--- src/rtl/jtpopeye_obj_dma.sv ---
// Vblank DMA: takes the Z80 bus and copies LEN bytes of object RAM into the sprite line buffer.
// Define JTPOPEYE_OBJ_DMA_DBUF_EN for a double-buffered destination (obj_addr gains a bank MSB).
module jtpopeye_obj_dma #(
   parameter logic [15:0] SRC_BASE = 16'h8C00,
   parameter logic [9:0]  LEN      = 10'd640,
   parameter int          AW       = 10,
`ifdef JTPOPEYE_OBJ_DMA_DBUF_EN
   localparam int         OAW      = AW + 1
`else
   localparam int         OAW      = AW
`endif
)(
   input  logic           clk,
   input  logic           rst,
   input  logic           cen,
   input  logic           VB_n,
   input  logic           busak_n,
   output logic           busrq_n,
   output logic [15:0]    cpu_addr,
   output logic           cpu_rd_n,
   input  logic [7:0]     cpu_din,
   output logic [OAW-1:0] obj_addr,
   output logic [7:0]     obj_dout,
   output logic           obj_we,
   output logic           obj_bank,
   output logic           busy
);

   typedef enum logic [2:0] {IDLE, REQ, READ, WRITE, RELEASE} state_t;

   state_t         state, state_d;
   logic [9:0]     cnt, cnt_d;
   logic           vb_q;
   logic           start;
   logic           busrq_d, rd_d, we_d, busy_d, bank_d;
   logic [15:0]    addr_d;
   logic [OAW-1:0] oaddr_d;
   logic [7:0]     dout_d;

   // vb_q resets low so VB_n already low when reset lifts is not taken as an edge
   assign start = vb_q & ~VB_n;

   // NOTE: every signal gets its hold value first so no path through the case can infer a latch
   always_comb begin
      state_d = state;
      cnt_d   = cnt;
      busrq_d = busrq_n;
      rd_d    = cpu_rd_n;
      we_d    = obj_we;
      busy_d  = busy;
      addr_d  = cpu_addr;
      oaddr_d = obj_addr;
      dout_d  = obj_dout;
      bank_d  = obj_bank;
      case (state)
         IDLE: begin
            if (start) begin
               state_d = REQ;
               busrq_d = 1'b0;
               busy_d  = 1'b1;
            end
         end
         REQ: begin
            busrq_d = 1'b0;
            if (!busak_n) begin
               state_d = READ;
               cnt_d   = '0;
            end
         end
         READ: begin
            we_d = 1'b0;
            if (busak_n) begin
               rd_d = 1'b1;
            end else begin
               addr_d  = SRC_BASE + {6'd0, cnt};
               rd_d    = 1'b0;
               state_d = WRITE;
            end
         end
         WRITE: begin
            rd_d = 1'b1;
            if (busak_n) begin
               // bus lost mid-byte: data never arrived, so this byte is read again
               we_d    = 1'b0;
               state_d = READ;
            end else begin
               dout_d  = cpu_din;
`ifdef JTPOPEYE_OBJ_DMA_DBUF_EN
               oaddr_d = {~obj_bank, AW'(cnt)};
`else
               oaddr_d = AW'(cnt);
`endif
               we_d    = 1'b1;
               if (cnt == LEN - 10'd1) begin
                  state_d = RELEASE;
                  busrq_d = 1'b1;
               end else begin
                  cnt_d   = cnt + 10'd1;
                  state_d = READ;
               end
            end
         end
         RELEASE: begin
            busrq_d = 1'b1;
            we_d    = 1'b0;
            if (busak_n) begin
               state_d = IDLE;
               busy_d  = 1'b0;
               bank_d  = ~obj_bank;
            end
         end
         default: state_d = IDLE;
      endcase
   end

   // NOTE: all state is updated with non-blocking assignments so every register samples pre-edge values
   always_ff @(posedge clk) begin
      if (rst) begin
         state    <= IDLE;
         cnt      <= '0;
         vb_q     <= 1'b0;
         busrq_n  <= 1'b1;
         cpu_rd_n <= 1'b1;
         obj_we   <= 1'b0;
         busy     <= 1'b0;
         cpu_addr <= SRC_BASE;
         obj_addr <= '0;
         obj_dout <= '0;
      end else if (cen) begin
         state    <= state_d;
         cnt      <= cnt_d;
         vb_q     <= VB_n;
         busrq_n  <= busrq_d;
         cpu_rd_n <= rd_d;
         obj_we   <= we_d;
         busy     <= busy_d;
         cpu_addr <= addr_d;
         obj_addr <= oaddr_d;
         obj_dout <= dout_d;
      end
   end

`ifdef JTPOPEYE_OBJ_DMA_DBUF_EN
   always_ff @(posedge clk) begin
      if (rst)      obj_bank <= 1'b0;
      else if (cen) obj_bank <= bank_d;
   end
`else
   assign obj_bank = 1'b0;
`endif

endmodule

--- config.mk ---
export PLATFORM = ihp-sg13g2
export DESIGN_NAME = jtpopeye_obj_dma
export DESIGN_NICKNAME = d
export VERILOG_FILES = /design/src/rtl/jtpopeye_obj_dma.sv
export SDC_FILE = /design/constraint.sdc
export NUM_CORES = 1
export LEC_CHECK = 0
export ABC_AREA = 1
export ABC_CLOCK_PERIOD_IN_PS = 1000
export BUFFER_PORTS_ARGS = -buffer_cell sg13g2_buf_1
export CORE_ASPECT_RATIO = 1.4
export CORE_MARGIN = 17
export CORE_UTILIZATION = 49
export CTS_CLUSTER_SIZE = 4
export DETAILED_ROUTE_END_ITERATION = 10
export PLACE_DENSITY_LB_ADDON = 0.2
export SYNTH_ARGS = -nofsm -noshare
export SYNTH_HDL_FRONTEND = slang
export SYNTH_SLANG_ARGS = --single-unit
--- constraint.sdc ---
create_clock -name clk -period 1 [get_ports clk]
set_input_delay 0.05 -clock clk [delete_from_list [all_inputs] [get_ports clk]]
set_output_delay 0.05 -clock clk [all_outputs]
set_load 0.005 [all_outputs]
[Yosys cells after proc, flatten, opt, wreduce, memory -nomap -nowiden]
Cells that the tools add are included.
Storage, ports and cells
  bits in registers: 52
  input port bits: 13
  output and inout port bits: 39
  word-level logic and storage cells: 64
Cells by class
  add/subtract/negate cells: 2
  equality and inequality tests: 12
  mux-type cells: 22
  bitwise gates (word level): 3
  reduce and logical (&&, ||, !) cells: 15
Operators by type and width (count)
  two-way mux 10 bit: 3
  one-hot mux 10 bit (2 select lines): 1
  two-way mux 3 bit: 6
  adder 16 x 10 -> 16 bit (first input constant): 1
  one-hot mux 3 bit (5 select lines): 1
  AND reduction 5 bit: 3
  inequality test 2 bit (second input constant): 7
  adder 10 x 1 -> 10 bit (second input constant): 1
  equality test 10 bit (second input constant): 1
  nonzero test 2 bit: 4
  two-way mux 1 bit: 7
  equality test 3 x 2 -> 1 bit (second input constant): 2
  one-hot mux 1 bit (2 select lines): 3
  AND reduction 3 bit: 2
  one-hot mux 1 bit (4 select lines): 1
  AND reduction 2 bit: 2
  AND reduction 4 bit: 1
  nonzero test 4 bit: 1
  equality test 3 x 1 -> 1 bit (second input constant): 1
  equality test 3 bit (second input constant): 1
  zero test 3 bit: 1
  NOT 1 bit: 2
  OR reduction 2 bit: 1
  AND 1 bit: 1

[Logic depth before layout (Yosys ltp)]
Gate-level depths: netlist (run 1).
  depth after elaboration: 4
  depth in mapped cells: 9
  mapped depth without buffers: 9

[Worst setup path before layout (run 1)]
Ideal clock, no wire load.
  path type: register to register
  start: reg cnt[0]
  end: reg cnt[9]
  setup time: 0.119 ns
  arrival time: 0.920 ns
  data required time: 0.881 ns
  slack: -0.040 ns
  cell stages (with the launch flop): 10
  buffers on the path: 1
  period minus slack after synthesis: 1.040 ns
  cell sequence: dfrbpq_1 -> nand2_2 -> nor3_2 -> nand4_1 -> nor3_2 -> nor2_2 -> buf_8 -> nand2_2 -> nand3_1 -> nand2_1
On the way
  cells in the longest elaborated chain, start to end: 4
  elaborated cells between the ends (all ways): 7
  classes of those cells: add/sub (1); eq/ne (2); mux (3); reduce/logical (1)
RTL lines
  from (decl): line 32  | logic [9:0] cnt, cnt_d;
  from (signal assigned): line 131  | cnt <= cnt_d;
  adder 10 x 1 -> 10 bit: line 98  | cnt_d = cnt + 10'd1;
  two-way mux 10 bit: line 94  | if (cnt == LEN - 10'd1) begin
  two-way mux 10 bit: line 82  | if (busak_n) begin
  one-hot mux 10 bit (2 select lines): line 55  | case (state)
Several ways; a longest one is shown, not always the timed one. The select of a mux whose other input is x is not followed.
A chain may end at the register's enable or synchronous reset.

[Final worst setup path (run 1)]
  start: reg cnt[0]
  end: reg cnt[7]
The elaborated chain is that of the path after synthesis.

==> results by stage, run 1 <==
Run status:
- The flow ran to the end, but the final reports show violations.
- The checks that failed: negative setup slack.

Synthesis:
- The post-synthesis average cell area is 15.31 um2.
- The total of flip-flops plus latches after synthesis is 46.
- The largest total area in the synthesized netlist belongs to sg13g2_dfrbpq_1.
- The post-synthesis cell area is 4057 um2.
- The dominant synthesized flop cell is sg13g2_dfrbpq_1.
- The fraction of the yosys area taken by sequential cells is 55.55%.
- For this run, the number of Yosys warnings is 1.
- By area the synthesized netlist is led by sg13g2_dfrbpq_1, sg13g2_a21oi_1, sg13g2_o21ai_1.
- Synthesis produced 265 cells.
- The top cell type by area accounts for 55.55% of the synthesized area.
- The number of distinct library cells after synthesis is 23.

STA:
- At the pin with the least slew margin, the transition time is 0.1697 ns.
- The setup violation total in the final timing report is 18.
- The portion of the clock cycle consumed by the worst path in the final layout is 112.0%.
- The number of max-fanout violations in the final report is 0.
- Counting I/O delays and the setup requirement, the final critical path takes 1.120 ns.
- The number of slew-limit violations in the final report came to 0.
- Timing would allow up to 0.8928 GHz.
- Adding up every negative setup slack in the final design gives -1.052 ns.
- The worst hold margin is 0.04654 ns.
- Setup repair after global routing could not meet its margin everywhere.
- Once routing completed, OpenROAD measured the worst setup slack at -0.1201 ns.
- The number of failing hold endpoints at the final stage is 0.
- The worst-case headroom to the max-slew limit is 93.23%.
- The clock tree skew after final layout is 0.003660 ns.

Critical path:
- The largest individual stage delay along the critical path comes from the cell sg13g2_dfrbpq_2.
- The category of the worst setup path launch point is a flip-flop.
- For this run, the slowest stage of the critical path takes 0.19 ns.
- The critical register-to-register path startpoint is cnt[0].
- The critical path goes through nand2_2, buf_1, nor2b_2, nand3_1, nor3_2, nor2_1, nor3_1, nand2_1, a21oi_1.
- For the worst setup path, the data arrival time is 1.23 ns.
- STA classifies the critical path endpoint as a flip-flop.
- The worst reg-to-reg setup slack is -0.12 ns.
- The endpoint identified for the worst register-to-register timing path is cnt[7].
- The kind of critical path is reg2reg.
- Data on the critical path is required at its endpoint by 1.11 ns.
- The depth of the most critical reg-to-reg path is 9.
- Of all nets on the critical path, the largest fanout is 3.

Floorplanning:
- The region available for standard cell placement spans 7789 um2.
- The floorplan step set the die height to 141.7 um.
- The initial standard-cell utilization of the core is 52.08%.
- From left edge to right edge, the die measures 110.9 um.
- The die footprint is 15710 um2.
- In this run the count of I/O pins placed on the die edge is 52.
- The number of well-tap cells placed is 0.
- The number of rows created at floorplan is 27.

Min path:
- The tightest min-delay check is of the in2reg type.
- The worst hold path was traced through 3 stages.
- The worst hold endpoint is vb_q.
- The worst min-delay path startpoint is VB_n.

Layout:
- The repair_antennas step left the layout with diodes totalling 0.
- In the final layout, the share of cells above drive strength 1 is 17.16%.
- After the last flow step, the layout net total stands at 445.
- Once layout is done, the placed cells without fillers occupy 5841 um2.
- From synthesis to final layout, the design area changed by 43.96%.
- The final core area utilization is 74.98%.
- Counting the fill cells in the layout gives 360.

Power:
- Across the VDD grid, the largest voltage drop is 6.840 mV.
- In this run the power density over the cells is 735.2 nW/um2.
- The design draws 0.004294 W.
- The total leakage power is 159.3 nW.

Clock tree:
- The cell sitting at the root of the clock tree is a sg13g2_buf_4.
- The clock net in this run drives a total of 46 sinks.
- The CTS tree is built.
- The depth of the CTS H-tree is 3.
- The clock latency of the later-clocked register in the worst-skew pair is 0.24 ns.
- No sink is reached through more buffers than the 2 on the longest clock path.
- After clock tree synthesis, the clock-pin slew on the worst setup and hold paths is 0.05 ns.
- Clock tree synthesis inserted a total of 9 buffers.

Place:
- The placement-stage cell area is 5122 um2.
- Once detailed placement completed, the half-perimeter wirelength came to 5902 um.
- The number of input and output port buffers inserted is 44.
- The congestion estimate from routability-driven global placement came to 0.5112.

Routing:
- The overall routed net length is 8009 um.
- The residual DRC count is 0.
- Across all layers, the routed design uses 2111 vias.
- The iteration count of the initial detailed-routing pass is 4.
- The average wire length per cell after detail routing is 18.33 um.
- The detailed-route vias per instance is 4.831.
- The post-route antenna net violation count is 0.
- The number of violations reported at the end of detailed-routing iteration 0 is 111.

Global route:
- Entering global routing, the biggest net connects 9 pins.
- The via count of the first global-routing pass is 2116.
- For this run the aggregate overflow at the end of global routing stands at 0.
- The all-layer global routing usage is 7.181%.
- The first global-routing pass estimated 12280 um of wire.
- The number of antenna violations at the first check in global routing is 0.

Flow run:
- The max-cap violation count is 0.
## metal layers
layer / vias up / wire, um / global-route usage (%)
Metal5: - / 0 / 0
Metal4: 0 / 182 / 0
Metal3: 39 / 3234 / 10.58
Metal2: 896 / 4592 / 19.31
Metal1: 1176 / - / -
## cell usage in the layout, fill, tap and decap left out
master	n
sg13g2_dfrbpq_1	43
sg13g2_tiehi	49
sg13g2_nor2_1	16
sg13g2_nand2_1	14
sg13g2_dlygate4sd3_1	8
sg13g2_a21oi_2	4
sg13g2_buf_4	11
sg13g2_buf_2	11
sg13g2_tielo	4
sg13g2_inv_4	1
sg13g2_nand2_2	10
sg13g2_nand2b_1	2
sg13g2_a22oi_1	1
sg13g2_nand3_1	11
sg13g2_a21oi_1	39
sg13g2_nor2b_2	2
sg13g2_o21ai_1	37
sg13g2_nor2_2	8
sg13g2_nor3_1	4
sg13g2_dfrbpq_2	3
sg13g2_inv_1	37
sg13g2_buf_1	93
sg13g2_nand4_1	2
sg13g2_nor2b_1	2
sg13g2_buf_8	12
sg13g2_buf_16	3
sg13g2_inv_2	6
sg13g2_nor3_2	4
## flip-flops by register name (all words and copies together) (netlist names)
| signal | flops |
|---|---|
| cpu_rd_n | 1 |
| obj_addr | 10 |
| cnt | 10 |
| state | 3 |
| vb_q | 1 |
| obj_we | 1 |
| cpu_addr | 10 |
| obj_dout | 8 |
| busrq_n | 1 |
| busy | 1 |
## stage by stage
step                      cells  worst slack, ns
after floorplan             316         -0.02227
after global placement      404         -0.08447
after detailed placement    404          -0.1621
after CTS                   432          -0.1311
after global routing        437          -0.2334
final                       437          -0.1201
## where the power goes
| group | internal (W) | switching [W] |
|---|---|---|
| registers | 0.00266 | 0.0000587 |
| clock network | 0.000392 | 0.000408 |
| logic | 0.000364 | 0.000410 |
## critical path: cells and delay by family, from the launching register on
family,cells,cell delay (ns)
simple gates,7,0.64
flops,1,0.19
buf+inv,1,0.09
compound gates,1,0.08
## cells in the mapped netlist (all sizes together), types with 2 or more instances
cell type / n
a21oi: 43
o21ai: 37
nor2b: 4
buf: 19
nor3: 8
nand2b: 2
dfrbpq: 46
nand4: 2
nand3: 11
nand2: 24
inv: 42
nor2: 24
## final cells by class
cell class                 count  area, um2  area share (%)
sequential                    46       2259           38.68
multi-input combinational    156       1457           24.95
timing repair buffer         124       1317           22.55
tie                           53      384.7           6.586
inverter                      42      244.9           4.194
clock buffer                  14      166.9           2.858
clock inverter                 2      10.89          0.1864
## worst max path at each step
stage,startpoint,depth (start not counted),end
after CTS,cnt[0],9,cnt[3]
after detailed placement,cnt[2],9,busrq_n
after global placement,state[0],10,state[0]
after global routing,cnt[0],9,cnt[4]
after floorplan,cnt[0],9,cnt[9]
final,cnt[0],9,cnt[7]
## logic make-up (layout without fill, tap and decap cells)
group	count (synthesis)	after routing	share of synthesized area, %
buffers and inverters	61	182	9.929
AO/OA/AOI/OAI	81	81	18.29
AND/OR/NAND/NOR	75	75	15.88
flip-flops	46	46	55.55
other	2	53	0.3578
## timing repair
item	4_1_cts	5_1_grt
resized for setup	14	41
pin swaps	7	15
hold endpoints to repair	8	0
endpoints found under the setup margin	32	43
hold buffers	8	0
setup buffers	4	7
Note: power is estimated with default switching activity, not from simulation.
==> run 2: changes to the inputs <==
--- a/config.mk
+++ b/config.mk
@@ -13,6 +13,7 @@
 export CORE_UTILIZATION = 49
 export CTS_CLUSTER_SIZE = 4
 export DETAILED_ROUTE_END_ITERATION = 10
+export HOLD_SLACK_MARGIN = 0.06
 export PLACE_DENSITY_LB_ADDON = 0.2
 export SYNTH_ARGS = -nofsm -noshare
 export SYNTH_HDL_FRONTEND = slang
==> run 2 against run 1 <==
The flow still finishes with violations (negative setup slack); global-route usage barely moved; maximum frequency is 0.19% lower; critical path type unchanged; largest power group unchanged; clock power barely moved; sequential share of layout area down 0.16 points; count of clock-buffer cells in the layout unchanged; combinational power is 2% higher; first-iteration DRC count is 1.8% lower.
==> results by stage, run 2 (synthesis results as in run 1) <==
Floorplanning:
- The number of rows created at floorplan is 27.
- The core region is 7789 um2.
- The die extent in x is 110.9 um.
- The initial utilization of the core area, before any placement, comes to 52.08%.
- The number of well-tap cells placed is 0.
- The I/O pin total is 52.
- The vertical die dimension is 141.7 um.
- The die footprint is 15710 um2.

Critical path:
- The most common cell type on the critical path is sg13g2_nor3_2.
- The category of the worst setup path launch point is a flip-flop.
- The depth of the most critical reg-to-reg path is 9.
- The setup check on the worst reg-to-reg path leaves a slack of -0.12 ns.
- The kind of critical path is reg2reg.
- The buffering stage count on the worst path with inverters included is 2.
- The slowest stage cell on the critical path is sg13g2_dfrbpq_2.
- The peak per-stage delay on the critical path is 0.19 ns.
- Among cell families on the critical path, the largest total delay comes from simple AND/OR/NAND/NOR gates.
- The required time reported for the critical path endpoint is 1.10 ns.
- The type of element capturing the critical path is a flip-flop.
- Data on the critical path arrives at its endpoint at 1.22 ns.
- In this run the worst path has a maximum fanout of 8.
- The worst register-to-register path begins at cnt[0].
- The terminus of the critical flop-to-flop path is cnt[4].
- Traced cell by cell, the critical path runs through nand2_2, nor3_2, nand4_1, buf_2, nor3_2, nor2_2, inv_2, nand2_1, a21oi_1.

Place:
- The placement-stage cell area is 5122 um2.
- The final RePlAce weighted congestion is 0.5112.
- The HPWL after detailed placement is 5902 um.
- In this run the tool buffered the top-level ports with 44 buffer cells.
- Counting tap cells, the placed design contains a total of 404 instances.

Power:
- Across the VDD grid, the largest voltage drop is 7.578 mV.
- The total power of the final layout is 0.004310 W.
- The total leakage power is 159.0 nW.
- Dividing total power by cell area gives a power density of 735.0 nW/um2.

Clock tree:
- The root buffer cell is sg13g2_buf_4.
- Clock-pin slew was measured on the worst setup and hold paths at 0.05 ns.
- The CTS sink count is 46.
- The clock latency of the later-clocked register in the worst-skew pair is 0.24 ns.
- The clock tree synthesis step divided the H-tree into 3 levels.
- TritonCTS built the clock tree.
- The maximum clock insertion buffer count is 2.
- The number of clock buffers added by TritonCTS is 9.

Routing:
- The iteration count of the initial detailed-routing pass is 4.
- The post-route antenna net violation count is 0.
- The detailed router finished its first iteration with 109 violations.
- After detailed routing, the total wire length is 8066 um.
- After detailed routing, the number of remaining DRC violations is 0.
- For this block, wires on Metal2 add up to 4673 um.
- The average wire length per cell after detail routing is 18.37 um.
- Across all layers, the routed design uses 2130 vias.
- After detailed routing, the number of vias per cell comes to 4.852.
- The routed design uses 3260 um of Metal3 wire.
- Summed over all nets, wire length on Metal4 after detailed routing comes to 131 um.

Min path:
- In this run the worst hold path is classified as in2reg.
- The number of instances on the worst hold path is 4.
- The worst hold endpoint is cnt[9].
- The worst min-delay path startpoint is rst.

Global route:
- The busiest metal layer after global routing is Metal2.
- The Metal3 track demand over resource is 10.60%.
- The Metal2 layer usage reported by global route is 19.31%.
- The largest net degree at the start of global routing is 9.
- The number of antenna violations at the first check in global routing is 0.
- For this run, the total global-route usage over all layers was measured as 7.188%.
- The total overflow left after global routing is 0.
- The via count of the first global-routing pass is 2121.
- The wire length of the first global-routing pass is 12300 um.
- Global routing used 0% of the available Metal4 tracks.

STA:
- Timing would allow up to 0.8911 GHz.
- Once routing completed, OpenROAD measured the worst setup slack at -0.1223 ns.
- At the pin with the least slew margin, the transition time is 0.1748 ns.
- Counting I/O delays and the setup requirement, the final critical path takes 1.122 ns.
- The number of max-fanout violations in the final report is 0.
- The worst hold margin is 0.1193 ns.
- Setup violations remaining at the end of the flow were counted as 17.
- The number of failing hold endpoints at the final stage is 0.
- Setup repair after global routing could not meet its margin everywhere.
- After layout, the worst path uses 112.2% of the clock period.
- Clock skew on the completed layout was measured at 0.003408 ns.
- Measured against its own limit, the worst slew margin works out to 93.03%.
- The number of slew-limit violations in the final report is 0.

Layout:
- The most common cell after layout, fill and taps aside is sg13g2_buf_1.
- The final standard cell area without fillers is 5864 um2.
- The area growth from synthesis to layout is 44.54%.
- The post-route netlist has 17.08% of its cells at a drive strength greater than 1.
- The diode insertion count for antenna repair is 0.
- After the flow finishes, the layout carries non-filler instances totaling 439.
- The final net count is 447.
- In the layout the commonest cells are sg13g2_buf_1, sg13g2_tiehi, sg13g2_dfrbpq_1.
- The largest registers in the layout are cnt (10), cpu_addr (10), obj_addr (10).

Flow run:
- The max-cap violation count is 0.

Run status:
- The flow ran to the end, but the final reports show violations.
- The final reports fail on negative setup slack.
-- run 2: routing by layer --
layer   vias up  share of wire (%)
Metal1     1181                  -
Metal2      912                 58
Metal3       37                 40
Metal4        0                1.6
Metal5        -                  0
-- run 2: worst min-delay path, stage by stage --
cell and delay (ns):
sg13g2_buf_1 0.09, sg13g2_nor3_1 0.08, sg13g2_nand4_1 0.06, sg13g2_nand2_1 0.05
-- run 2: area by class of cell --
cell class              count  area, um2
tie cells                  53      384.7
clock inverters             2      10.89
multi-input cells         156       1457
inverters                  42      244.9
fillers                   353       1925
flip-flops and latches     46       2259
clock buffers              14      166.9
repair buffers            126       1341
-- run 2: how the worst max path moves through the flow --
stage               startpoint        to  slack (ns)  cells after the start
floorplan               cnt[0]    cnt[9]       -0.02                      9
detailed placement      cnt[2]   busrq_n       -0.16                      9
global placement      state[0]  state[0]       -0.08                     10
finish                  cnt[0]    cnt[4]       -0.12                      9
global route            cnt[0]    cnt[4]       -0.23                      9
CTS                     cnt[0]    cnt[3]       -0.13                      9
-- run 2: repair_timing --
item | CTS | global route
endpoints found under the setup margin | 32 | 43
gates resized for setup | 14 | 41
hold buffers | 9 | 0
cloned | 0 | 0
hold endpoints to repair | 9 | 0
setup buffers | 4 | 7
pin swaps | 7 | 14
-- run 2: power by group --
| part | internal [W] | switching (W) |
|---|---|---|
| clock | 0.000392 | 0.000408 |
| combinational | 0.000370 | 0.000420 |
| sequential | 0.00266 | 0.0000583 |
| total | 0.00342 | 0.000886 |
-- run 2: per-stage QoR --
stage | worst slack, ns | TNS (ns) | utilization [%]
2_1_floorplan | -0.02227 | -0.04042 | -
4_1_cts | -0.1311 | -1.264 | 71.02
3_5_place_dp | -0.1621 | -1.672 | 65.76
3_3_place_gp | -0.08447 | -0.9459 | 65.76
5_1_grt | -0.2334 | -3.832 | 75.29
6_report | -0.1223 | -1.059 | 75.29
==> run 3: changes to the inputs <==
--- a/config.mk
+++ b/config.mk
@@ -8,13 +8,16 @@
 export ABC_AREA = 1
 export ABC_CLOCK_PERIOD_IN_PS = 1000
 export BUFFER_PORTS_ARGS = -buffer_cell sg13g2_buf_1
+export CELL_PAD_IN_SITES_DETAIL_PLACEMENT = 1
+export CELL_PAD_IN_SITES_GLOBAL_PLACEMENT = 2
 export CORE_ASPECT_RATIO = 1.4
 export CORE_MARGIN = 17
-export CORE_UTILIZATION = 49
+export CORE_UTILIZATION = 31
 export CTS_CLUSTER_SIZE = 4
 export DETAILED_ROUTE_END_ITERATION = 10
 export HOLD_SLACK_MARGIN = 0.06
 export PLACE_DENSITY_LB_ADDON = 0.2
+export SKIP_LAST_GASP = 1
 export SYNTH_ARGS = -nofsm -noshare
 export SYNTH_HDL_FRONTEND = slang
 export SYNTH_SLANG_ARGS = --single-unit
==> run 3 against run 2 <==
The flow still finishes with violations (negative setup slack); sequential share of layout area is 0.10 points lower; hold slack worse by 0.013 ns; cell count is 1.6% higher; non-clock buffer count is 7 higher; global-route usage is 1.4 points lower; clock skew is 0.0018 ns higher; sequential cell count stayed put; register-to-register slack hardly changed; combinational power is 5.4% lower; maximum frequency is 0.92% higher; core utilization is 29 points lower; largest cell class unchanged; largest power group unchanged.
==> results by stage, run 3 (synthesis results as in run 1) <==
Run status:
- The flow ran to the end, but the final reports show violations.
- The checks that failed: negative setup slack.

Routing:
- For this block, the via count after detailed routing is 2063.
- The post-route antenna net violation count is 0.
- The residual DRC count is 0.
- The iteration count of the initial detailed-routing pass is 3.
- After detailed routing, the average wire length per cell comes to 19.77 um.
- In this run, the number of DRC markers left after iteration 0 of detailed routing was 61.
- The detailed-route vias per instance is 4.626.
- The overall routed net length is 8819 um.

STA:
- Setup violations remaining at the end of the flow were counted as 32.
- The portion of the clock cycle consumed by the worst path in the final layout is 111.2%.
- The slew of the pin with the lowest slew margin is 0.2128 ns.
- In this run the tightest slew margin relative to its limit is 91.51%.
- The clock tree skew after final layout is 0.005235 ns.
- The worst hold margin is 0.1066 ns.
- Setup repair after global routing could not meet its margin everywhere.
- The number of max-fanout violations in the final report is 0.
- The number of slew-limit violations in the final report came to 0.
- The worst path in the final design needs a cycle of 1.112 ns, including I/O delays and setup.
- The number of failing hold endpoints at the final stage is 0.
- The post-route worst setup slack is -0.1120 ns.
- For this run, the top clock speed supported by timing is 0.8993 GHz.
- The setup TNS is -1.522 ns.

Layout:
- The number of antenna diodes in the final layout is 0.
- Cells with a size suffix above 1 make up 16.59% of the layout.
- The final standard cell area without fillers is 5884 um2.
- In the final layout, the registers with the most flip-flops are cnt (10), cpu_addr (10), obj_addr (10).
- The library cell used most frequently in the layout, excluding fill and tap cells, is sg13g2_buf_1.
- In the final design database the tool counted 454 nets.
- The area growth from synthesis to layout is 45.04%.
- Leaving out fill and tap cells, the most frequent cells in the layout are sg13g2_buf_1, sg13g2_tiehi, sg13g2_dfrbpq_1.

Flow run:
- The tool flagged a number of max-cap violations equal to 0.

Floorplanning:
- The area of the placeable core is 12700 um2.
- The floorplan step set the die width to 130.7 um.
- The die covers 22130 um2.
- The number of well-tap cells placed is 0.
- The floorplan step set the die height to 169.4 um.
- In this run the count of I/O pins placed on the die edge is 52.
- Once the floorplan was initialized, standard cells occupied 31.94% of the core.
- The number of rows created at floorplan is 35.

Global route:
- The via count of the first global-routing pass is 2297.
- The number of antenna violations at the first check in global routing is 0.
- The first global-routing pass estimated 14330 um of wire.
- The sum of overflow across all layers after global routing is 0.
- Global routing used 5.778% of the available tracks across all layers.
- Entering global routing, the biggest net connects 9 pins.

Critical path:
- STA classifies the critical path startpoint as a flip-flop.
- The critical path is of the reg2reg type.
- STA classifies the critical path endpoint as a flip-flop.
- For the worst setup path, the data required time is 1.11 ns.
- In this run the worst path has a maximum fanout of 4.
- For the worst setup path, the data arrival time is 1.23 ns.

Clock tree:
- The depth of the CTS H-tree is 3.
- The cell sitting at the root of the clock tree is a sg13g2_buf_4.
- The number of clock buffers added by TritonCTS is 9.
- The CTS sink count is 46.
- The clock latency of the later-clocked register in the worst-skew pair is 0.23 ns.
- The clock transition at the registers of the reported paths is 0.05 ns.
- TritonCTS built the clock tree.
- The longest clock path from root to sink contains 2 buffers.

Place:
- Once placement finished, the instance area stood at 5173 um2.
- The final RePlAce weighted congestion is 0.5006.
- The HPWL after detailed placement is 6885 um.
- The number of input and output port buffers inserted is 44.
- At the placement stage, the worst setup path has a slack of -0.1498 ns.

Power:
- The total leakage power is 411.8 nW.
- The power density over cell area is 729.1 nW/um2.
- Overall power consumption after layout is estimated at 0.004290 W.
- The maximum ir drop on the vdd rail is 8.934 mV.

Min path:
- The type of the most critical hold path is in2reg.
-- run 3: cell count changes in the layout (fill, tap and decap cells not counted), sizes merged --
cell  change
buf       +7
-- run 3: area by class of cell --
type	instances	area, um2
Sequential cell	46	2261
Multi-Input combinational cell	156	1470
Inverter	42	243.1
Tie cell	53	384.7
Clock buffer	14	166.9
Fill cell	935	6817
Clock inverter	2	10.89
Timing Repair Buffer	133	1348
-- run 3: worst max-delay path: stages (launching register included) --
cell,delay [ns]
sg13g2_dfrbpq_2,0.20
sg13g2_nand2_2,0.06
sg13g2_nor3_2,0.10
sg13g2_nand4_1,0.10
sg13g2_buf_2,0.11
sg13g2_nor3_2,0.08
sg13g2_nor2_2,0.09
sg13g2_buf_2,0.10
sg13g2_nand2_2,0.04
sg13g2_nand3_1,0.07
sg13g2_nand2_1,0.04
-- run 3: worst paths after layout --
kind,depth (start not counted),startpoint,endpoint,slack [ns]
max reg2reg,10,cnt[0],cnt[9],-0.11
min,4,rst,cnt[9],0.11
max,10,cnt[0],cnt[9],-0.11
min reg2reg,2,cpu_addr[5],cpu_addr[5],0.29
-- run 3: repair_timing --
item | CTS | global route
resized for setup | 23 | 18
endpoints found under the setup margin | 33 | 43
pin swaps | 5 | 8
setup buffers | 11 | 7
endpoints found under the hold margin | 9 | 0
hold buffers | 9 | 0
-- run 3: routing by layer --
metal	track usage [%]	routed length, um	vias up
Metal3	8.464	3661	6
Metal2	15.65	5119	863
Metal1	-	-	1194
Metal4	0	39	0
Metal5	0	0	-
-- run 3: power breakdown --
part / switching [W] / internal, W / total (W)
registers: 0.0000633 / 0.00266 / 0.00273
logic: 0.000398 / 0.000349 / 0.000747
clock network: 0.000424 / 0.000393 / 0.000818
-- run 3: stage by stage --
step | cells | util (%)
after CTS | 439 | 45.09
after floorplan | 316 | -
after global routing | 446 | 46.33
after detailed placement | 403 | 40.73
final | 446 | 46.33
after global placement | 403 | 40.73
